This design was run with modified .lib files in place of the original ASAP7 PDK's. Gate delays, capacitances and power were changed (see the excerpt below), so these are not the results of the original ASAP7. The PDK's .lef, .gds and wire RC files are unchanged.

### src/rtl/fios_result_collector.sv
// Result collector at the tail of the FIOS Montgomery PE chain.
// Takes the serial (low word, carry word) stream from the last PE, LSW first.
// Each carry is folded into the next word, and the carries are resolved one
// word at a time. The normalised product is built up in a parallel register
// and handed downstream with a valid/ready handshake.
//
// Ports:
//   clock_i         rising-edge clock
//   reset_i         asynchronous, active-high reset
//   res_valid_i     a word/carry pair is present this cycle
//   res_first_i     the pair is word 0 of a new result
//   res_word_i      low result word k
//   carry_word_i    high part of word k, weight 2^(WORD_WIDTH*(k+1))
//   result_o        normalised result; word k at [WORD_WIDTH*k +: WORD_WIDTH]
//   result_top_o    excess above result_o (last carry word + running carry)
//   result_valid_o  result_o/result_top_o hold a complete result
//   result_ready_i  downstream accepts the result
//   busy_o          collection in progress
//   protocol_err_o  sticky: a word was dropped
module fios_result_collector #(
  parameter int unsigned WORD_WIDTH = 17,
  parameter int unsigned WORD_COUNT = 4
) (
  input  logic                             clock_i,
  input  logic                             reset_i,
  input  logic                             res_valid_i,
  input  logic                             res_first_i,
  input  logic [WORD_WIDTH-1:0]            res_word_i,
  input  logic [WORD_WIDTH-1:0]            carry_word_i,
  output logic [WORD_COUNT*WORD_WIDTH-1:0] result_o,
  output logic [WORD_WIDTH+1:0]            result_top_o,
  output logic                             result_valid_o,
  input  logic                             result_ready_i,
  output logic                             busy_o,
  output logic                             protocol_err_o
);

  localparam int unsigned IW = (WORD_COUNT > 1) ? $clog2(WORD_COUNT) : 1;
  localparam int unsigned SW = WORD_WIDTH + 2;

  typedef enum logic [1:0] {
    ST_IDLE,
    ST_COLLECT,
    ST_HOLD
  } state_t;

  state_t                r_state;
  state_t                w_state_nxt;
  logic [IW-1:0]         r_count;
  logic [1:0]            r_run_carry;
  logic [WORD_WIDTH-1:0] r_prev_carry;
  logic [WORD_WIDTH-1:0] r_word [WORD_COUNT];
  logic [SW-1:0]         r_top;
  logic                  r_valid;
  logic                  r_busy;
  logic                  r_err;

  logic                  w_handshake;
  logic                  w_start;
  logic                  w_accept;
  logic                  w_restart;
  logic                  w_drop;
  logic                  w_last;
  logic [IW-1:0]         w_k;
  logic [WORD_WIDTH-1:0] w_prev;
  logic [1:0]            w_run;
  logic [SW-1:0]         w_sum;

  // State register
  always_ff @(posedge clock_i or posedge reset_i) begin
    if (reset_i) begin
      r_state <= ST_IDLE;
    end else begin
      r_state <= w_state_nxt;
    end
  end

  // Accept/drop decision, carry folding and next state
  always_comb begin
    w_state_nxt = r_state;
    w_accept    = 1'b0;
    w_restart   = 1'b0;
    w_handshake = (r_state == ST_HOLD) && result_ready_i;
    w_start     = res_valid_i && res_first_i;

    case (r_state)
      ST_IDLE: begin
        w_accept  = w_start;
        w_restart = w_start;
      end
      ST_COLLECT: begin
        // A first word mid-collection aborts the partial result.
        w_accept  = res_valid_i;
        w_restart = res_first_i;
      end
      ST_HOLD: begin
        // Only a new first word that arrives with the handshake is accepted.
        w_accept  = w_handshake && w_start;
        w_restart = w_handshake && w_start;
      end
      default: begin
        w_accept  = 1'b0;
        w_restart = 1'b0;
      end
    endcase

    w_drop = res_valid_i && !w_accept;

    // On a first word, the carries from the previous result are ignored.
    w_k    = w_restart ? '0 : r_count;
    w_prev = w_restart ? '0 : r_prev_carry;
    w_run  = w_restart ? '0 : r_run_carry;
    w_sum  = SW'(res_word_i) + SW'(w_prev) + SW'(w_run);
    w_last = w_accept && (w_k == IW'(WORD_COUNT - 1));

    if (w_accept) begin
      w_state_nxt = w_last ? ST_HOLD : ST_COLLECT;
    end else if (w_handshake) begin
      w_state_nxt = ST_IDLE;
    end
  end

  // Datapath, status and registered outputs
  always_ff @(posedge clock_i or posedge reset_i) begin
    if (reset_i) begin
      r_count      <= '0;
      r_run_carry  <= '0;
      r_prev_carry <= '0;
      r_top        <= '0;
      r_valid      <= 1'b0;
      r_busy       <= 1'b0;
      r_err        <= 1'b0;
      for (int i = 0; i < int'(WORD_COUNT); i++) begin
        r_word[i] <= '0;
      end
    end else begin
      if (w_accept) begin
        r_word[w_k]  <= w_sum[WORD_WIDTH-1:0];
        r_run_carry  <= w_sum[SW-1:WORD_WIDTH];
        r_prev_carry <= carry_word_i;
        // Wraps to 0 after the last word; a new result always restarts at 0.
        r_count      <= w_k + IW'(1);
      end
      if (w_last) begin
        r_top <= SW'(carry_word_i) + SW'(w_sum[SW-1:WORD_WIDTH]);
      end
      if (w_drop) begin
        r_err <= 1'b1;
      end
      r_valid <= (w_state_nxt == ST_HOLD);
      r_busy  <= (w_state_nxt == ST_COLLECT);
    end
  end

  // Flatten the word registers onto the result bus
  for (genvar g = 0; g < int'(WORD_COUNT); g++) begin : g_result
    assign result_o[g*WORD_WIDTH +: WORD_WIDTH] = r_word[g];
  end

  assign result_top_o   = r_top;
  assign result_valid_o = r_valid;
  assign busy_o         = r_busy;
  assign protocol_err_o = r_err;

endmodule
### config.mk
export PLATFORM = asap7
export DESIGN_NAME = fios_result_collector
export DESIGN_NICKNAME = d
export VERILOG_FILES = /design/src/rtl/fios_result_collector.sv
export SDC_FILE = /design/constraint.sdc
export NUM_CORES = 1
export LEC_CHECK = 0
export BUFFER_PORTS_ARGS = -buffer_cell BUFx4_ASAP7_75t_R
export CELL_PAD_IN_SITES_DETAIL_PLACEMENT = 1
export CELL_PAD_IN_SITES_GLOBAL_PLACEMENT = 1
export CORE_UTILIZATION = 43
export CORNER = WC
export CTS_CLUSTER_SIZE = 16
export DETAILED_ROUTE_END_ITERATION = 12
export PLACE_DENSITY_LB_ADDON = 0.1
export SLEW_MARGIN = 20
export SYNTH_ARGS = -nofsm -noshare
export SYNTH_HDL_FRONTEND = slang
export SYNTH_SLANG_ARGS = --single-unit
export TNS_END_PERCENT = 20
export WC_NLDM_LIB_FILES = /design/modified/asap7sc7p5t_AO_RVT_SS_nldm_211120.lib /design/modified/asap7sc7p5t_INVBUF_RVT_SS_nldm_220122.lib /design/modified/asap7sc7p5t_OA_RVT_SS_nldm_211120.lib /design/modified/asap7sc7p5t_SIMPLE_RVT_SS_nldm_211120.lib /design/modified/asap7sc7p5t_SEQ_RVT_SS_nldm_220123.lib
### constraint.sdc
# times in ps, capacitances in fF
create_clock -name clock_i -period 4490 [get_ports clock_i]
set_input_delay 0 -clock clock_i [delete_from_list [all_inputs] [get_ports clock_i]]
set_output_delay 0 -clock clock_i [all_outputs]
set_load 0.5 [all_outputs]
### asap7_excerpts/config.mk
# From asap7/config.mk (excerpt)
# A value set with ?= is a default, which the design's own settings replace.
export DONT_USE_CELLS          = *x1p*_ASAP7* *xp*_ASAP7*
export DONT_USE_CELLS          += SDF* ICG*
export IO_PLACER_H             ?= M4
export IO_PLACER_V             ?= M5
export MIN_ROUTING_LAYER       ?= M2
export MIN_CLK_ROUTING_LAYER   ?= M4
export MAX_ROUTING_LAYER       ?= M7
### asap7_excerpts/tech.lef
# From asap7/lef/asap7_tech_1x_201209.lef (excerpt)
LAYER M1
  TYPE ROUTING ;
  DIRECTION VERTICAL ;
  PITCH 0.036 ;
  WIDTH 0.018 ;
END M1
LAYER M2
  TYPE ROUTING ;
  DIRECTION HORIZONTAL ;
  WIDTH 0.018 ;
  PITCH 0.045 0.036 ;
END M2
LAYER M3
  TYPE ROUTING ;
  DIRECTION VERTICAL ;
  PITCH 0.036 ;
  WIDTH 0.018 ;
END M3
LAYER M4
  TYPE ROUTING ;
  DIRECTION HORIZONTAL ;
  PITCH 0.048 ;
  WIDTH 0.024 ;
END M4
LAYER M5
  TYPE ROUTING ;
  DIRECTION VERTICAL ;
  PITCH 0.048 ;
  WIDTH 0.024 ;
END M5
LAYER M6
  TYPE ROUTING ;
  DIRECTION HORIZONTAL ;
  PITCH 0.064 ;
  WIDTH 0.032 ;
END M6
LAYER M7
  TYPE ROUTING ;
  DIRECTION VERTICAL ;
  PITCH 0.064 ;
  WIDTH 0.032 ;
  TYPE ROUTING ;
  DIRECTION VERTICAL ;
END M7
# From asap7/lef/asap7sc7p5t_28_R_1x_220121a.lef (excerpt)
SITE asap7sc7p5t
  CLASS CORE ;
  SIZE 0.054 BY 0.270 ;
END asap7sc7p5t
### asap7_excerpts/setRC.tcl
# From asap7/setRC.tcl (excerpt)
# Resistance in kohm and capacitance in fF, per um of wire. Final timing uses extracted values instead.
set_layer_rc -layer M2 -resistance 4.62311E-02 -capacitance 1.84542E-01
set_layer_rc -layer M3 -resistance 3.63251E-02 -capacitance 1.53955E-01
set_layer_rc -layer M4 -resistance 2.03083E-02 -capacitance 1.89434E-01
set_layer_rc -layer M5 -resistance 1.93005E-02 -capacitance 1.71593E-01
set_layer_rc -layer M6 -resistance 1.18619E-02 -capacitance 1.76146E-01
set_layer_rc -layer M7 -resistance 1.25311E-02 -capacitance 1.47030E-01
set_wire_rc -signal -resistance 3.23151E-02 -capacitance 1.73323E-01
set_wire_rc -clock -resistance 5.13971E-02 -capacitance 1.44549E-01
### asap7_excerpts/modified/cells.lib
/* modified .lib: these are not the original PDK's values */
/* Excerpt of the modified library that the flow read. Cells: for some kinds of gate, the type with
   the most instances after synthesis (run 1). Some cells of the worst setup path after layout (run
   1) are included. Some of that path's arcs have their delay table, with only the index points near
   the path's slews and loads. Of an arc's conditions, only those that set its delay on the path are
   kept. Further tables are examples, with their first few index points only. All files have the
   units and conditions of the first. Everything else is left out. */
/* /design/modified/asap7sc7p5t_AO_RVT_SS_nldm_211120.lib (modified) */
library (asap7sc7p5t_AO_RVT_SS_nldm_211120) {
  delay_model : table_lookup;
  capacitive_load_unit (1,ff);
  leakage_power_unit : "1pW";
  time_unit : "1ps";
  voltage_unit : "1V";
  nom_voltage : 0.63;
  lu_table_template (delay_template_7x7_x1) {
    variable_1 : input_net_transition;
    variable_2 : total_output_net_capacitance;
  }
  cell (AO21x1_ASAP7_75t_R) {
    area : 0.08748;
    leakage_power () {
      value : 2265.71;
    }
    pin (Y) {
      direction : output;
      function : "(A1 * A2) + (B)";
    }
    pin (A1) {
      direction : input;
      capacitance : 0.581392;
      rise_capacitance : 0.581392;
      fall_capacitance : 0.572978;
    }
    pin (A2) {
      direction : input;
      capacitance : 0.596925;
      rise_capacitance : 0.596656;
      fall_capacitance : 0.596925;
    }
    pin (B) {
      direction : input;
      capacitance : 0.597929;
      rise_capacitance : 0.593635;
      fall_capacitance : 0.597929;
    }
  }
  cell (AO32x1_ASAP7_75t_R) {
    area : 0.11664;
    pin (Y) {
      direction : output;
      function : "(A1 * A2 * A3) + (B1 * B2)";
      timing () {
        related_pin : "A1";
        timing_sense : positive_unate;
        timing_type : combinational;
        when : "(A2 * A3 * B1 * !B2)";
        cell_rise (delay_template_7x7_x1) {
          index_1 ("40, 80, 160");
          index_2 ("1.44, 2.88");
          values ( \
            "51.2406, 62.0515", \
            "61.121, 72.1474", \
            "74.63, 85.7018" \
          );
        }
      }
    }
    pin (A1) {
      direction : input;
      capacitance : 0.527685;
      rise_capacitance : 0.52444;
      fall_capacitance : 0.527685;
    }
    pin (A2) {
      direction : input;
      capacitance : 0.432625;
      rise_capacitance : 0.432625;
      fall_capacitance : 0.429594;
    }
    pin (A3) {
      direction : input;
      capacitance : 0.487204;
      rise_capacitance : 0.487204;
      fall_capacitance : 0.482887;
    }
    pin (B1) {
      direction : input;
      capacitance : 0.469393;
      rise_capacitance : 0.469393;
      fall_capacitance : 0.469127;
    }
    pin (B2) {
      direction : input;
      capacitance : 0.421596;
      rise_capacitance : 0.421596;
      fall_capacitance : 0.416862;
    }
  }
}
/* /design/modified/asap7sc7p5t_INVBUF_RVT_SS_nldm_220122.lib (modified) */
library (asap7sc7p5t_INVBUF_RVT_SS_nldm_211120) {
  lu_table_template (delay_template_7x7_x1) {
    variable_1 : input_net_transition;
    variable_2 : total_output_net_capacitance;
  }
  cell (BUFx2_ASAP7_75t_R) {
    area : 0.0729;
    leakage_power () {
      value : 2376.23;
    }
    pin (Y) {
      direction : output;
      function : "A";
      timing () {
        related_pin : "A";
        timing_sense : positive_unate;
        timing_type : combinational;
        cell_rise (delay_template_7x7_x1) {
          index_1 ("5, 10");
          index_2 ("1.44, 2.88, 5.76");
          values ( \
            "32.9496, 40.1015, 53.1433", \
            "35.5107, 42.6946, 55.6022" \
          );
        }
      }
    }
    pin (A) {
      direction : input;
      capacitance : 0.52676;
      rise_capacitance : 0.52676;
      fall_capacitance : 0.52663;
    }
  }
  cell (INVx1_ASAP7_75t_R) {
    area : 0.04374;
    leakage_power () {
      value : 516.225;
    }
    pin (Y) {
      direction : output;
      function : "!A";
      timing () {
        related_pin : "A";
        timing_sense : negative_unate;
        timing_type : combinational;
        cell_rise (delay_template_7x7_x1) {
          index_1 ("40, 80");
          index_2 ("1.44, 2.88");
          values ( \
            "33.801, 46.5013", \
            "45.3619, 62.9042" \
          );
        }
      }
    }
    pin (A) {
      direction : input;
      capacitance : 0.607704;
      rise_capacitance : 0.607704;
      fall_capacitance : 0.607018;
    }
  }
}
/* /design/modified/asap7sc7p5t_OA_RVT_SS_nldm_211120.lib (modified) */
library (asap7sc7p5t_OA_RVT_SS_nldm_211120) {
  lu_table_template (delay_template_7x7_x1) {
    variable_1 : input_net_transition;
    variable_2 : total_output_net_capacitance;
  }
  power_lut_template (power_template_7x7_x1) {
    variable_1 : input_transition_time;
    variable_2 : total_output_net_capacitance;
  }
  cell (OA211x2_ASAP7_75t_R) {
    area : 0.11664;
    pin (Y) {
      direction : output;
      function : "(A1 * B * C) + (A2 * B * C)";
      timing () {
        related_pin : "B";
        timing_sense : positive_unate;
        timing_type : combinational;
        when : "(A1 * !A2 * C)";
        cell_fall (delay_template_7x7_x1) {
          index_1 ("40, 80, 160, 320");
          index_2 ("11.52, 23.04");
          values ( \
            "106.265, 138.406", \
            "122.836, 154.983", \
            "152.112, 184.43", \
            "194.682, 227.838" \
          );
        }
      }
    }
    pin (A1) {
      direction : input;
      capacitance : 0.533971;
      rise_capacitance : 0.531064;
      fall_capacitance : 0.533971;
    }
    pin (A2) {
      direction : input;
      capacitance : 0.568056;
      rise_capacitance : 0.568056;
      fall_capacitance : 0.567525;
    }
    pin (B) {
      direction : input;
      capacitance : 0.430632;
      rise_capacitance : 0.430632;
      fall_capacitance : 0.424723;
    }
    pin (C) {
      direction : input;
      capacitance : 0.442684;
      rise_capacitance : 0.442684;
      fall_capacitance : 0.434557;
    }
  }
  cell (OA21x2_ASAP7_75t_R) {
    area : 0.10206;
    leakage_power () {
      value : 2395.85;
    }
    pin (Y) {
      direction : output;
      function : "(A1 * B) + (A2 * B)";
      internal_power () {
        related_pin : "B";
        when : "(!A1 * A2)";
        rise_power (power_template_7x7_x1) {
          index_1 ("5, 10");
          index_2 ("1.44, 2.88, 5.76");
          values ( \
            "0.180327, 0.188248, 0.195629", \
            "0.177804, 0.185446, 0.192954" \
          );
        }
      }
    }
    pin (A1) {
      direction : input;
      capacitance : 0.605346;
      rise_capacitance : 0.599831;
      fall_capacitance : 0.605346;
    }
    pin (A2) {
      direction : input;
      capacitance : 0.64065;
      rise_capacitance : 0.64065;
      fall_capacitance : 0.639731;
    }
    pin (B) {
      direction : input;
      capacitance : 0.627297;
      rise_capacitance : 0.627297;
      fall_capacitance : 0.620145;
    }
  }
}
/* /design/modified/asap7sc7p5t_SIMPLE_RVT_SS_nldm_211120.lib (modified) */
library (asap7sc7p5t_SIMPLE_RVT_SS_nldm_211120) {
  lu_table_template (delay_template_7x7_x1) {
    variable_1 : input_net_transition;
    variable_2 : total_output_net_capacitance;
  }
  power_lut_template (power_template_7x7_x1) {
    variable_1 : input_transition_time;
    variable_2 : total_output_net_capacitance;
  }
  cell (AND2x2_ASAP7_75t_R) {
    area : 0.08748;
    leakage_power () {
      value : 1784.18;
    }
    pin (Y) {
      direction : output;
      function : "(A * B)";
    }
    pin (A) {
      direction : input;
      capacitance : 0.447496;
      rise_capacitance : 0.447496;
      fall_capacitance : 0.437154;
    }
    pin (B) {
      direction : input;
      capacitance : 0.490388;
      rise_capacitance : 0.489888;
      fall_capacitance : 0.490388;
    }
  }
  cell (AND4x1_ASAP7_75t_R) {
    area : 0.10206;
    pin (Y) {
      direction : output;
      function : "(A * B * C * D)";
      timing () {
        related_pin : "B";
        timing_sense : positive_unate;
        timing_type : combinational;
        cell_rise (delay_template_7x7_x1) {
          index_1 ("20, 40, 80");
          index_2 ("1.44, 2.88, 5.76");
          values ( \
            "52.6927, 63.9957, 84.1776", \
            "57.4707, 68.7525, 88.9121", \
            "66.1818, 77.7471, 98.0554" \
          );
        }
      }
    }
    pin (A) {
      direction : input;
      capacitance : 0.553061;
      rise_capacitance : 0.552403;
      fall_capacitance : 0.553061;
    }
    pin (B) {
      direction : input;
      capacitance : 0.510941;
      rise_capacitance : 0.510941;
      fall_capacitance : 0.502132;
    }
    pin (C) {
      direction : input;
      capacitance : 0.507309;
      rise_capacitance : 0.507309;
      fall_capacitance : 0.496968;
    }
    pin (D) {
      direction : input;
      capacitance : 0.526481;
      rise_capacitance : 0.526481;
      fall_capacitance : 0.514802;
    }
  }
  cell (FAx1_ASAP7_75t_R) {
    area : 0.20412;
    pin (CON) {
      direction : output;
      function : "(!A * !B) + (!A * !CI) + (!B * !CI)";
      timing () {
        related_pin : "B";
        timing_sense : negative_unate;
        timing_type : combinational;
        when : "(!A * CI)";
        cell_rise (delay_template_7x7_x1) {
          index_1 ("20, 40, 80, 160, 320");
          index_2 ("0.72, 1.44, 2.88, 5.76, 11.52");
          values ( \
            "46.9104, 59.6405, 84.8307, 133.537, 230.833", \
            "54.8875, 67.61, 92.4479, 141.443, 238.825", \
            "69.7979, 84.3576, 109.14, 157.883, 255.316", \
            "89.5637, 108.921, 140.624, 192.991, 289.783", \
            "115.582, 141.049, 182.23, 251.511, 360.413" \
          );
        }
      }
    }
    pin (SN) {
      direction : output;
      function : "(A * B * !CI) + (A * !B * CI) + (!A * B * CI) + (!A * !B * !CI)";
    }
    pin (A) {
      direction : input;
      capacitance : 1.71505;
      rise_capacitance : 1.71505;
      fall_capacitance : 1.71168;
    }
    pin (B) {
      direction : input;
      capacitance : 1.87657;
      rise_capacitance : 1.87553;
      fall_capacitance : 1.87657;
    }
    pin (CI) {
      direction : input;
      capacitance : 1.42402;
      rise_capacitance : 1.41933;
      fall_capacitance : 1.42402;
    }
  }
  cell (MAJx2_ASAP7_75t_R) {
    area : 0.13122;
    leakage_power () {
      value : 3094.25;
    }
    pin (Y) {
      direction : output;
      function : "(A * B) + (A * C) + (B * C)";
    }
    pin (A) {
      direction : input;
      capacitance : 0.566998;
      rise_capacitance : 0.566706;
      fall_capacitance : 0.566998;
    }
    pin (B) {
      direction : input;
      capacitance : 1.06715;
      rise_capacitance : 1.05859;
      fall_capacitance : 1.06715;
    }
    pin (C) {
      direction : input;
      capacitance : 0.900273;
      rise_capacitance : 0.900273;
      fall_capacitance : 0.898532;
    }
  }
  cell (NAND2x1_ASAP7_75t_R) {
    area : 0.08748;
    leakage_power () {
      value : 785.323;
    }
    pin (Y) {
      direction : output;
      function : "(!A) + (!B)";
      timing () {
        related_pin : "A";
        timing_sense : negative_unate;
        timing_type : combinational;
        cell_rise (delay_template_7x7_x1) {
          index_1 ("5, 10");
          index_2 ("0.72, 1.44");
          values ( \
            "13.7375, 18.0935", \
            "15.2465, 19.6399" \
          );
        }
      }
      internal_power () {
        related_pin : "B";
        rise_power (power_template_7x7_x1) {
          index_1 ("5, 10");
          index_2 ("0.72, 1.44");
          values ( \
            "0.246186, 0.253886", \
            "0.236075, 0.245717" \
          );
        }
      }
    }
    pin (A) {
      direction : input;
      capacitance : 0.924899;
      rise_capacitance : 0.924899;
      fall_capacitance : 0.89242;
    }
    pin (B) {
      direction : input;
      capacitance : 0.924444;
      rise_capacitance : 0.924352;
      fall_capacitance : 0.924444;
    }
  }
  cell (NOR2x1_ASAP7_75t_R) {
    area : 0.08748;
    leakage_power () {
      value : 2015.27;
    }
    pin (Y) {
      direction : output;
      function : "(!A * !B)";
      timing () {
        related_pin : "B";
        timing_sense : negative_unate;
        timing_type : combinational;
        cell_rise (delay_template_7x7_x1) {
          index_1 ("20, 40, 80, 160");
          index_2 ("0.72, 1.44, 2.88, 5.76");
          values ( \
            "21.1377, 27.1963, 39.195, 62.7114", \
            "26.2313, 34.3832, 47.3092, 70.8045", \
            "32.5329, 43.2545, 60.7514, 87.4545", \
            "39.5494, 54.1754, 77.4924, 112.938" \
          );
        }
      }
    }
    pin (A) {
      direction : input;
      capacitance : 1.05303;
      rise_capacitance : 1.02266;
      fall_capacitance : 1.05303;
    }
    pin (B) {
      direction : input;
      capacitance : 1.07033;
      rise_capacitance : 1.07033;
      fall_capacitance : 1.0684;
    }
  }
  cell (OR2x2_ASAP7_75t_R) {
    area : 0.08748;
    pin (Y) {
      direction : output;
      function : "(A) + (B)";
      timing () {
        related_pin : "B";
        timing_sense : positive_unate;
        timing_type : combinational;
        cell_fall (delay_template_7x7_x1) {
          index_1 ("80, 160");
          index_2 ("1.44, 2.88, 5.76");
          values ( \
            "77.4533, 85.1029, 97.5768", \
            "95.894, 103.975, 116.844" \
          );
        }
      }
    }
    pin (A) {
      direction : input;
      capacitance : 0.666978;
      rise_capacitance : 0.655147;
      fall_capacitance : 0.666978;
    }
    pin (B) {
      direction : input;
      capacitance : 0.686418;
      rise_capacitance : 0.686418;
      fall_capacitance : 0.684999;
    }
  }
  cell (OR3x1_ASAP7_75t_R) {
    area : 0.08748;
    leakage_power () {
      value : 1562.26;
    }
    pin (Y) {
      direction : output;
      function : "(A) + (B) + (C)";
    }
    pin (A) {
      direction : input;
      capacitance : 0.774342;
      rise_capacitance : 0.774342;
      fall_capacitance : 0.773299;
    }
    pin (B) {
      direction : input;
      capacitance : 0.720373;
      rise_capacitance : 0.711076;
      fall_capacitance : 0.720373;
    }
    pin (C) {
      direction : input;
      capacitance : 0.721108;
      rise_capacitance : 0.708511;
      fall_capacitance : 0.721108;
    }
  }
  cell (TIEHIx1_ASAP7_75t_R) {
    area : 0.04374;
    leakage_power () {
      value : 0.880246;
    }
    pin (H) {
      direction : output;
      function : "1";
    }
  }
  cell (XNOR2x2_ASAP7_75t_R) {
    area : 0.16038;
    leakage_power () {
      value : 3673.56;
    }
    pin (Y) {
      direction : output;
      function : "(A * B) + (!A * !B)";
    }
    pin (A) {
      direction : input;
      capacitance : 0.99241;
      rise_capacitance : 0.991515;
      fall_capacitance : 0.99241;
    }
    pin (B) {
      direction : input;
      capacitance : 0.94467;
      rise_capacitance : 0.94467;
      fall_capacitance : 0.851013;
    }
  }
  cell (XOR2x2_ASAP7_75t_R) {
    area : 0.16038;
    pin (Y) {
      direction : output;
      function : "(A * !B) + (!A * B)";
      timing () {
        related_pin : "B";
        timing_sense : positive_unate;
        timing_type : combinational;
        when : "!A";
        cell_rise (delay_template_7x7_x1) {
          index_1 ("10, 20, 40, 80");
          index_2 ("1.44, 2.88");
          values ( \
            "47.4435, 55.6924", \
            "50.927, 59.147", \
            "57.5742, 65.7795", \
            "68.9677, 77.3336" \
          );
        }
      }
    }
    pin (A) {
      direction : input;
      capacitance : 0.931981;
      rise_capacitance : 0.861858;
      fall_capacitance : 0.931981;
    }
    pin (B) {
      direction : input;
      capacitance : 0.991272;
      rise_capacitance : 0.991272;
      fall_capacitance : 0.982467;
    }
  }
}
/* /design/modified/asap7sc7p5t_SEQ_RVT_SS_nldm_220123.lib (modified) */
library (asap7sc7p5t_SEQ_RVT_SS_nldm_220123) {
  lu_table_template (delay_template_7x7) {
    variable_1 : input_net_transition;
    variable_2 : total_output_net_capacitance;
  }
  power_lut_template (passive_power_template_7x1) {
    variable_1 : input_transition_time;
  }
  cell (DFFASRHQNx1_ASAP7_75t_R) {
    area : 0.37908;
    leakage_power () {
      value : 3523.86;
    }
    pin (QN) {
      direction : output;
      function : "IQN";
      timing () {
        related_pin : "CLK";
        timing_sense : non_unate;
        timing_type : rising_edge;
        cell_fall (delay_template_7x7) {
          index_1 ("20, 40, 80");
          index_2 ("5.76, 11.52");
          values ( \
            "142.976, 178.926", \
            "150.566, 186.555", \
            "162.747, 198.741" \
          );
        }
      }
    }
    pin (CLK) {
      direction : input;
      capacitance : 0.447001;
      rise_capacitance : 0.447001;
      fall_capacitance : 0.446398;
      internal_power () {
        when : "(!D * !RESETN * !SETN * !QN)";
        rise_power (passive_power_template_7x1) {
          index_1 ("5, 10");
          values ( \
            "0.254722, 0.252835" \
          );
        }
      }
    }
    pin (D) {
      direction : input;
      capacitance : 0.543645;
      rise_capacitance : 0.543645;
      fall_capacitance : 0.537344;
    }
    pin (RESETN) {
      direction : input;
      capacitance : 0.725146;
      rise_capacitance : 0.725146;
      fall_capacitance : 0.722098;
    }
    pin (SETN) {
      direction : input;
      capacitance : 1.0572;
      rise_capacitance : 1.0572;
      fall_capacitance : 1.05668;
    }
    ff (IQN,IQNN) {
      clear : "!SETN";
      clocked_on : "CLK";
      next_state : "!D";
      preset : "!RESETN";
    }
  }
}
# results with the modified .lib
; ---- Yosys cells after proc, flatten, opt, wreduce, memory -nomap -nowiden
; Index checks and enable logic that the tools add are counted.
[word_totals]
regBits = 113
latchBits = 0
ram_bits = 0
romBits = 0
input_bits = 39
out_inout_bits = 90
word_cells = 43
mem_count = 0
[classes]
add_sub_neg = 4
multipliers = 0
n_div = 0
magnitude_cmp = 2
n_eq_ne = 5
shifts = 0
mux = 11
n_bitwise = 1
reduce_logical = 8
[ops]
columns = cell, count
row1 = $bwmux W68, 1
row2 = $demux W17 S2, 1
row3 = $mux W17, 2
row4 = $add A18 B2 Y19, 1
row5 = $add A17 B17 Y18, 1
row6 = $add A17 B2 Y18, 1
row7 = $mux W2, 5
row8 = $eq A2 B2 Y1 const B, 3
row9 = $logic_and A1 B1 Y1, 6
row10 = $pmux W1 S3, 2
row11 = $eq A2 B1 Y1 const B, 2
row12 = $ge A3 B3 Y1 const B, 1
row13 = $lt A3 B1 Y1 const B, 1
row14 = $not A2 Y3, 1
row15 = $add A2 B1 Y2 const B, 1
row16 = $logic_not A2 Y1, 1
row17 = $logic_not A1 Y1, 1

; ---- Longest topological paths before layout
; Gate-level depths: netlist (run 1).
[depth]
ltp_word = 11
ltp_mapped = 24
mapped_depth_nobuf = 20

; ---- Worst setup path before layout (run 1)
; Ideal clock, no wire load.
[synth_path]
path_kind = reg-to-reg
start = reg r_state[0]
end = reg r_top[14], in the netlist result_top_o[14]
setup_time_ps = 38.5
t_arrival_ps = 1437.6
setup_slack_ps = 3014.0
stages_incl_launch_ff = 24
path_cell_list = DFFASRHQNx1 > BUFx6f > AO21x2 > OA211x2 > BUFx12f > BUFx12f > BUFx2 > OR2x2 > FAx1 > INVx1 > FAx1 > AO32x1 > AO21x1 > AND5x1 > NOR3x1 > NOR2x1 > AND2x2 > FAx1 > INVx1 > AND4x1 > AND2x2 > AND4x1 > XOR2x2 > OA21x2
[synth_between]
elab_chain_len = 8
word_cells_on_any_way = 15
classes_between = 3 x add/sub / 3 x eq/ne / 5 x mux / 4 x reduce/logical
[synth_rtl]
columns = element, line_no
row1 = "start, declared", 47  ; state_t r_state;
row2 = "start signal, assigned", 74  ; r_state <= w_state_nxt;
row3 = $eq A2 B2 Y1, "83, 86"
row4 = $logic_and A1 B1 Y1, 83  ; w_handshake = (r_state == ST_HOLD) && result_ready_i;
row5 = $logic_and A1 B1 Y1, "98, 99"
row6 = $pmux W1 S3, 86  ; case (r_state)
row7 = $mux W17, 111  ; w_prev = w_restart ? '0 : r_prev_carry;
row8 = $add A17 B17 Y18, 113  ; w_sum = SW'(res_word_i) + SW'(w_prev) + SW'(w_run);
row9 = $add A18 B2 Y19, 113
row10 = $add A17 B2 Y18, 145  ; r_top <= SW'(carry_word_i) + SW'(w_sum[SW-1:WORD_WIDTH]);
row11 = "end signal, assigned", 145
row12 = "end, declared", 53  ; logic [SW-1:0] r_top;
; Parallel ways exist; a longest one is shown, timed or not.
; A chain may end at the register's enable or synchronous reset.

; ---- Worst setup path in the final report (run 1)
; Ends and elaborated chain as after synthesis.

; ---- The excerpt's cells in the synthesized netlist (run 1)
[synth_cell_usage]
columns = cell, count, total_area_um2
row1 = INVx1, 135, 5.905
row2 = DFFASRHQNx1, 112, 42.457
row3 = OA21x2, 103, 10.512
row4 = NAND2x1, 78, 6.823
row5 = AO21x1, 73, 6.386
row6 = BUFx2, 41, 2.989
row7 = AND2x2, 35, 3.062
row8 = XNOR2x2, 28, 4.491
row9 = OR3x1, 25, 2.187
row10 = XOR2x2, 19, 3.047
row11 = OA211x2, 18, 2.100
row12 = NOR2x1, 16, 1.400
row13 = AND4x1, 11, 1.123
row14 = MAJx2, 9, 1.181
row15 = AO32x1, 8, 0.933
row16 = OR2x2, 6, 0.525
row17 = FAx1, 4, 0.816
row18 = TIEHIx1, 1, 0.044
row19 = other types (25), 102, 13.297
row20 = all cells, 824, 109.277

; ---- Slew, load and delay along the final worst setup path (run 1)
; Loads are pin plus wire capacitance. Wire resistance can move a delay away from a plain table lookup.
[layout_path_start]
path_kind = reg-to-reg
launch_clock_arrival_ps = 143.6
[layout_arcs]
columns = cell, pins, edges, wire_delay_in_ps, input_transition_ps, fanout, output_load_fF, arc_delay_ps, t_out_ps
row1 = DFFASRHQNx1, CLK -> QN, rise -> fall, 0.0, 70.6, 7, 6.19, 162.4, 305.9
row2 = AO21x2, A1 -> Y, fall -> fall, 0.4, 102.2, 25, 19.37, 116.0, 422.3
row3 = OA211x2, B -> Y, fall -> fall, 2.2, 118.3, 19, 19.22, 156.3, 580.8
row4 = OR2x2, B -> Y, fall -> fall, 3.5, 130.0, 1, 1.91, 91.5, 675.8
row5 = FAx1, B -> CON, fall -> rise, 0.1, 33.8, 4, 3.16, 94.7, 770.7
row6 = INVx1, A -> Y, rise -> fall, 0.3, 159.0, 7, 6.57, 112.4, 883.3
row7 = FAx1, B -> CON, fall -> rise, 0.3, 128.7, 2, 1.58, 102.1, 985.8
row8 = AO32x1, A1 -> Y, rise -> rise, 0.1, 130.1, 3, 2.15, 75.0, 1060.8
row9 = AO21x1, A1 -> Y, rise -> rise, 0.1, 44.6, 3, 2.88, 50.5, 1111.5
row10 = AND5x1, A -> Y, rise -> rise, 0.4, 51.0, 2, 2.01, 73.2, 1185.1
row11 = NOR3x1, B -> Y, rise -> fall, 0.1, 44.1, 2, 1.90, 43.9, 1229.1
row12 = NOR2x1, B -> Y, fall -> rise, 0.1, 47.4, 3, 2.79, 48.9, 1278.1
row13 = AND2x2, B -> Y, rise -> rise, 0.3, 67.6, 1, 1.91, 48.7, 1327.2
row14 = FAx1, B -> CON, rise -> fall, 0.1, 23.9, 2, 1.71, 49.9, 1377.2
row15 = INVx1, A -> Y, fall -> rise, 0.1, 71.7, 3, 2.70, 57.3, 1434.6
row16 = AND4x1, B -> Y, rise -> rise, 0.3, 70.6, 2, 1.69, 66.1, 1500.9
row17 = AND2x2, B -> Y, rise -> rise, 0.1, 38.6, 5, 4.23, 50.3, 1551.4
row18 = AND4x1, D -> Y, rise -> rise, 0.4, 40.3, 1, 1.06, 54.4, 1606.2
row19 = XOR2x2, B -> Y, rise -> rise, 0.1, 28.4, 1, 0.74, 49.7, 1656.1
row20 = OA21x2, A2 -> Y, rise -> rise, 0.1, 20.6, 1, 0.64, 34.2, 1690.3
[layout_capture]
t_arrival_ps = 1690.4
t_required_ps = 4606.5
setup_slack_ps = 2916.1

# results with the modified .lib
==> reports/qor.csv, run 1 <==
metric,value,unit
fmax,0.635,GHz
crit_arrival,1690,ps
num_io_pins,129,
stdcell_area,135,um2
fin_ws,2916,ps
rows,58,
syn_inst,824,
m3_length,1.36,mm
layout.cells.non_filler,1228,
wl_m4,201,um
period_needed,1574,ps
async_reset_ff_share,100,%
min_path_type,in2reg,
power.total,0.206,mW
critPathRequiredTime,4606,ps
cts_buffers,9,
r2r-start,r_state[0],
relSlewSlack,24.0,%
via_per_inst,6.88,
wl_per_cell,2.20,um
grt_overflow,0,
grt_setup_unrepaired,no,
synth-seq-cells,112,
regArea,42.5,um2
die_h,17.9,um
place_ws,2925,ps
cts-root-buf,BUFx4,
clock-sinks,112,
grt_pass1_wl,4.20,mm
powerDensity,1530,mW/mm2
finalSetupViolations,0,
synthToLayoutAreaGrowth,23.4,%
yosysTopAreaCellShare,38.9,%
num_antenna_cells,0,
synth_top_cell_by_area,DFFASRHQNx1,
skew,13.1,ps
clock_path_buffers,2,
wl_m2,1.08,mm
ys_top_cells_by_count,"135 x INVx1, 112 x DFFASRHQNx1, 103 x OA21x2",
clock_latency,146,ps
grt_usage,10.2,%
outcome,"finished, final reports clean",
dp_cells,1147,
drive_gt1_share,41.1,%
synth.most_common_cell,INVx1,
synthTopCellsByArea,"DFFASRHQNx1 39%, OA21x2 9.6%, NAND2x1 6.2%",
final_net_count,1150,
crit_start,r_state[0],
tightest_slew,243,ps
multi_input_area,57.0,um2
ant_nets,0,
core-area,249,um2
die_area,322,um2
synth_cell_type_count,43,
holdWs,4.64,ps
fin_util,54.2,%
numPortBuffers,127,
drv_cap,0,
timing.setup.tns,0,ps
fillCellCount,1797,
syn_area_per_cell,0.133,um2
ir_worst_vdd,0.510,mV
placed_area,128,um2
p_leak,1370,nW
synth_ff_type,DFFASRHQNx1,
post-dp-hpwl,1.99,mm
grt_pass1_vias,7871,
path_clk_slew,71,ps
grt_max_degree,56,
endpoint_kind,flop,
drt_pass1_iterations,4,
vias,8443,
crit_fanout,25,
worstSetupStartpointType,flop,
ys_seq_area_share,38.9,%
maxSlewViolCount,0,
initial_core_util,44.0,%
place.gp.congestion,0.550,
synthesis.area,109,um2
drt-total-wl,2.70,mm
path_class,reg2reg,
final_hold_viol_count,0,
hold_start,res_word_i[0],
drt-initial-drc-count,203,
drcViolationCount,0,
period_share,35.1,%
dieWidth,17.9,um
cts_tree,done,
ys_warn_count,1,
htreeDepth,3,
metal layers:
metal	up-vias	global-route usage, %	share of wire [%]
M1	3166	-	-
M2	4755	24.2	40
M3	449	21.1	50
M4	73	2.01	7.4
M5	0	2.21	2.4
M6	0	0	0
M7	-	0	0
flip-flops by register name, indices dropped and copies added, names as in the netlist:
| signal | flops |
|---|---|
| result_o | 68 |
| result_top_o | 18 |
| r_prev_carry | 17 |
| r_count | 2 |
| r_run_carry | 2 |
| r_state | 2 |
| busy_o | 1 |
| protocol_err_o | 1 |
| result_valid_o | 1 |
power breakdown:
part / leakage [nW] / switching [mW] / internal (mW)
registers: 259 / 0.00783 / 0.0486
clock network: 32.3 / 0.00890 / 0.00682
logic: 1080 / 0.0512 / 0.0813
timing repair:
item / in CTS / in global routing
hold buffers: 64 / 1
setup buffers: 0 / 0
endpoints found under the hold margin: 74 / 1
kinds of logic after synthesis:
group           Yosys count  synth area share [%]
xor+xnor                 53                  7.86
flops                   112                  38.9
buf+inv                 181                  8.91
compound gates          242                  23.8
simple gates            221                  18.7
other cells               2                0.0801
fa+ha+maj                13                  1.83
layout make-up:
type | count | share of cell area (%)
Clock inverter | 6 | 0.681
Timing Repair Buffer | 207 | 14.2
Tie cell | 113 | 3.66
Sequential cell | 112 | 31.5
Tap cell | 116 | 2.51
Multi-Input combinational cell | 529 | 42.3
Clock buffer | 10 | 0.811
Inverter | 135 | 4.41
cells in the final DEF (no fill, tap or decap), types with 4 or more instances in the layout:
cell,count
FAx1,4
INVx1,134
OR4x1,4
AOI221x1,6
MAJx2,9
OA21x2,103
OA211x2,18
AO221x1,7
AND3x1,25
XNOR2x1,6
BUFx2,74
AO21x1,72
AOI21x1,11
AND4x1,11
XNOR2x2,28
BUFx4,136
OAI21x1,6
DFFASRHQNx1,112
AND2x2,35
AO32x1,8
NAND2x1,78
OR2x2,6
NOR2x1,16
TIEHIx1,112
OR3x1,25
XOR2x2,19
AND5x1,8
final timing paths:
| path | to | slack [ps] | depth (start not counted) |
|---|---|---|---|
| max | result_top_o[14] | 2916 | 19 |
| min | result_o[0] | 5 | 4 |
| max reg2reg | result_top_o[14] | 2916 | 19 |
| min reg2reg | r_run_carry[1] | 95 | 1 |
| max in group asynchronous | result_o[25] | 4365 | 5 |
| min in group asynchronous | result_o[12] | 14 | 5 |
worst max-delay path, stage by stage (launching register included):
cell         delay (ps)
DFFASRHQNx1         162
AO21x2              116
OA211x2             156
OR2x2                92
FAx1                 95
INVx1               112
FAx1                102
AO32x1               75
AO21x1               51
AND5x1               73
NOR3x1               44
NOR2x1               49
AND2x2               49
FAx1                 50
INVx1                57
AND4x1               66
AND2x2               50
AND4x1               54
XOR2x2               50
OA21x2               34
Power figures use the tool's default switching activity.
==> inputs of run 2 (changes only) <==
ABC_AREA = 1   (was default)
CORE_UTILIZATION = 42   (was 43)
clock period = 1300 ps   (was 4490 ps; I/O delays follow)
# results with the modified .lib
==> run 2 against run 1 <==
  * Clock power grew to 3.6 times the previous value
  * Utilization down 0.11 points
  * Non-clock buffer count rose by 10
  * Largest power group unchanged
  * Largest cell class unchanged
  * Design area up 3.2%
  * Highest routed layer unchanged
  * Clock skew up 2.5 ps
  * Synthesized cell count is 1.2% higher
==> reports/qor.csv, run 2 <==
metric,value,unit
outcome,"finished, final reports clean",
grt_pass1_wl,4.01,mm
synth_compound_area_share,15.7,%
path_clk_slew,78,ps
yosysTopAreaCellShare,38.6,%
max_stage_delay,155,ps
initial_core_util,42.8,%
grt_usage,9.58,%
cts_buffers,9,
drv_cap,0,
hold_start,res_valid_i,
path_common_cell,NAND2x2,
synth_fa_ha_area_share,0.861,%
fin_util,54.1,%
via_per_inst,6.22,
rows,59,
die_h,18.2,um
ant_nets,0,
grt_setup_unrepaired,no,
postCtsSetupBuffers,0,
finalSetupViolations,0,
min_path_type,in2reg,
min_to,protocol_err_o,
cts_resized,0,
p_leak,1440,nW
drt-total-wl,2.52,mm
relSlewSlack,28.9,%
critPathRequiredTime,1425,ps
drcViolationCount,0,
ys_top_cells_by_count,"175 x INVx1, 112 x DFFASRHQNx1, 106 x AO21x1",
die_area,331,um2
period_needed,1222,ps
place.gp.congestion,0.533,
num_io_pins,129,
rrSetupSlack,78,ps
layout.cells.non_filler,1272,
timing.setup.tns,0,ps
synth_xor_area_share,2.94,%
async_reset_ff_share,100,%
post-dp-hpwl,1.92,mm
num_antenna_cells,0,
ir_worst_vdd,1.89,mV
skew,15.7,ps
fillCellCount,1900,
final_hold_viol_count,0,
grt_max_degree,42,
tightest_slew,227,ps
synth-seq-cells,112,
drt_pass1_iterations,4,
grt_pass1_vias,7719,
worstPathCellList,AND2x2 -> NAND2x1 -> NAND2x2 -> NOR2x2 -> NAND2x1 -> FAx1 -> AND2x2 -> INVx1 -> FAx1 -> NAND3x1 -> OAI21x1 -> NAND2x2 -> NAND2x2 -> NAND2x2 -> NAND3x1 -> AOI21x1 -> FAx1 -> INVx1 -> NAND2x1 -> INVx1 -> AND5x1 -> AND3x1 -> XOR2x2 -> AO21x1,
crit_arrival,1347,ps
cts-root-buf,BUFx4,
cts_tree,done,
period_share,94.0,%
synth_comb_area_leader,simple AND/OR/NAND/NOR gates,
maxSlewViolCount,0,
synth.most_common_cell,INVx1,
core-area,257,um2
postCtsHoldBufs,69,
clock_path_buffers,2,
clock_latency,149,ps
worstSetupStartpointType,flop,
grt_overflow,0,
synthesis.area,110,um2
crit_fanout,8,
holdWs,8.75,ps
mostFrequentLayoutCell,INVx1,
wl_per_cell,1.98,um
synth_top_cell_by_area,DFFASRHQNx1,
ys_seq_area_share,38.6,%
timing.rr.end,result_top_o[16],
largest_reg_flops,68,
endpoint_kind,flop,
powerDensity,4610,mW/mm2
fin_ws,77.8,ps
htreeDepth,3,
dp_cells,1176,
synthTopCellsByArea,"DFFASRHQNx1 39%, AO21x1 8.4%, INVx1 7.0%",
r2r-start,r_state[0],
path_class,reg2reg,
drive_gt1_share,33.3,%
fmax,0.818,GHz
post_synth_and_or_nand_nor_area_fraction,31.9,%
synth_cell_type_count,37,
clock-sinks,112,
synthToLayoutAreaGrowth,26.6,%
drt-initial-drc-count,173,
layout_common_cells,"171 x INVx1, 136 x BUFx4, 112 x DFFASRHQNx1, 112 x TIEHIx1, 106 x AO21x1",
slowest_stage,DFFASRHQNx1,
syn_inst,834,
crit_start,r_state[0],
min_path_cells,5,
syn_area_per_cell,0.132,um2
r2r_cells,24,
ys_warn_count,1,
final_net_count,1192,
dieWidth,18.2,um
numPortBuffers,127,
place_ws,52.8,ps
synth_ff_type,DFFASRHQNx1,
vias,7910,
[run 2: cell types whose count changed in the layout (fill, tap and decap cells not counted), moves of 34 or more]
cell / change
OA21x2: -97
NAND3x1: +42
NOR2x1: +41
INVx1: +37
AO21x1: +34
NAND2x2: +34
[run 2: routing by layer]
metal	vias up	GRT usage, %	routed length [um]
M1	3061	-	-
M2	4468	22.8	1030
M3	312	19.9	1250
M4	69	2.02	168
M5	0	2.05	66
M6	0	0	0
M7	-	0	0
[run 2: kinds of logic after synthesis]
group / Yosys count
simple gates: 303
buf+inv: 216
compound gates: 176
flops: 112
xor+xnor: 20
fa+ha+maj: 5
other cells: 2
[run 2: power by group]
group	total (mW)	internal (mW)	switching, mW
sequential	0.177	0.159	0.0183
combinational	0.407	0.217	0.189
clock	0.0569	0.0243	0.0326
total	0.642	0.400	0.240
[run 2: final cells by class]
type | count | area [um2] | share of cell area [%]
multi-input combinational | 504 | 56.6 | 40.7
inverter | 192 | 8.86 | 6.37
tap | 118 | 3.44 | 2.47
clock inverter | 6 | 1.55 | 1.11
tie | 113 | 4.94 | 3.55
timing repair buffer | 217 | 20.3 | 14.6
sequential | 112 | 42.5 | 30.5
clock buffer | 10 | 1.09 | 0.785
[run 2: worst max path at each step]
| stage | end | slack, ps | cells after the start |
|---|---|---|---|
| 6_report | result_top_o[16] | 78 | 24 |
| 5_1_grt | result_top_o[16] | 5 | 24 |
| 3_3_place_gp | result_top_o[16] | 78 | 24 |
| 2_1_floorplan | result_top_o[16] | 63 | 25 |
| 4_1_cts | result_top_o[16] | 67 | 24 |
| 3_5_place_dp | result_top_o[16] | 53 | 24 |
[run 2: worst max-delay path: cells and delay by family (launching register included)]
kind | cells | cell delay, ps
AO/OA/AOI/OAI | 3 | 114
AND/OR/NAND/NOR | 14 | 526
buffers and inverters | 3 | 118
XOR/XNOR | 1 | 46
adder cells (fa/ha/maj) | 3 | 238
flip-flops | 1 | 155
[run 2: through the flow]
step,area (um2),total power [mW]
6_report,139,0.642
5_1_grt,139,0.667
4_1_cts,138,0.640
3_5_place_dp,130,0.571
3_3_place_gp,130,0.568
2_1_floorplan,115,0.467
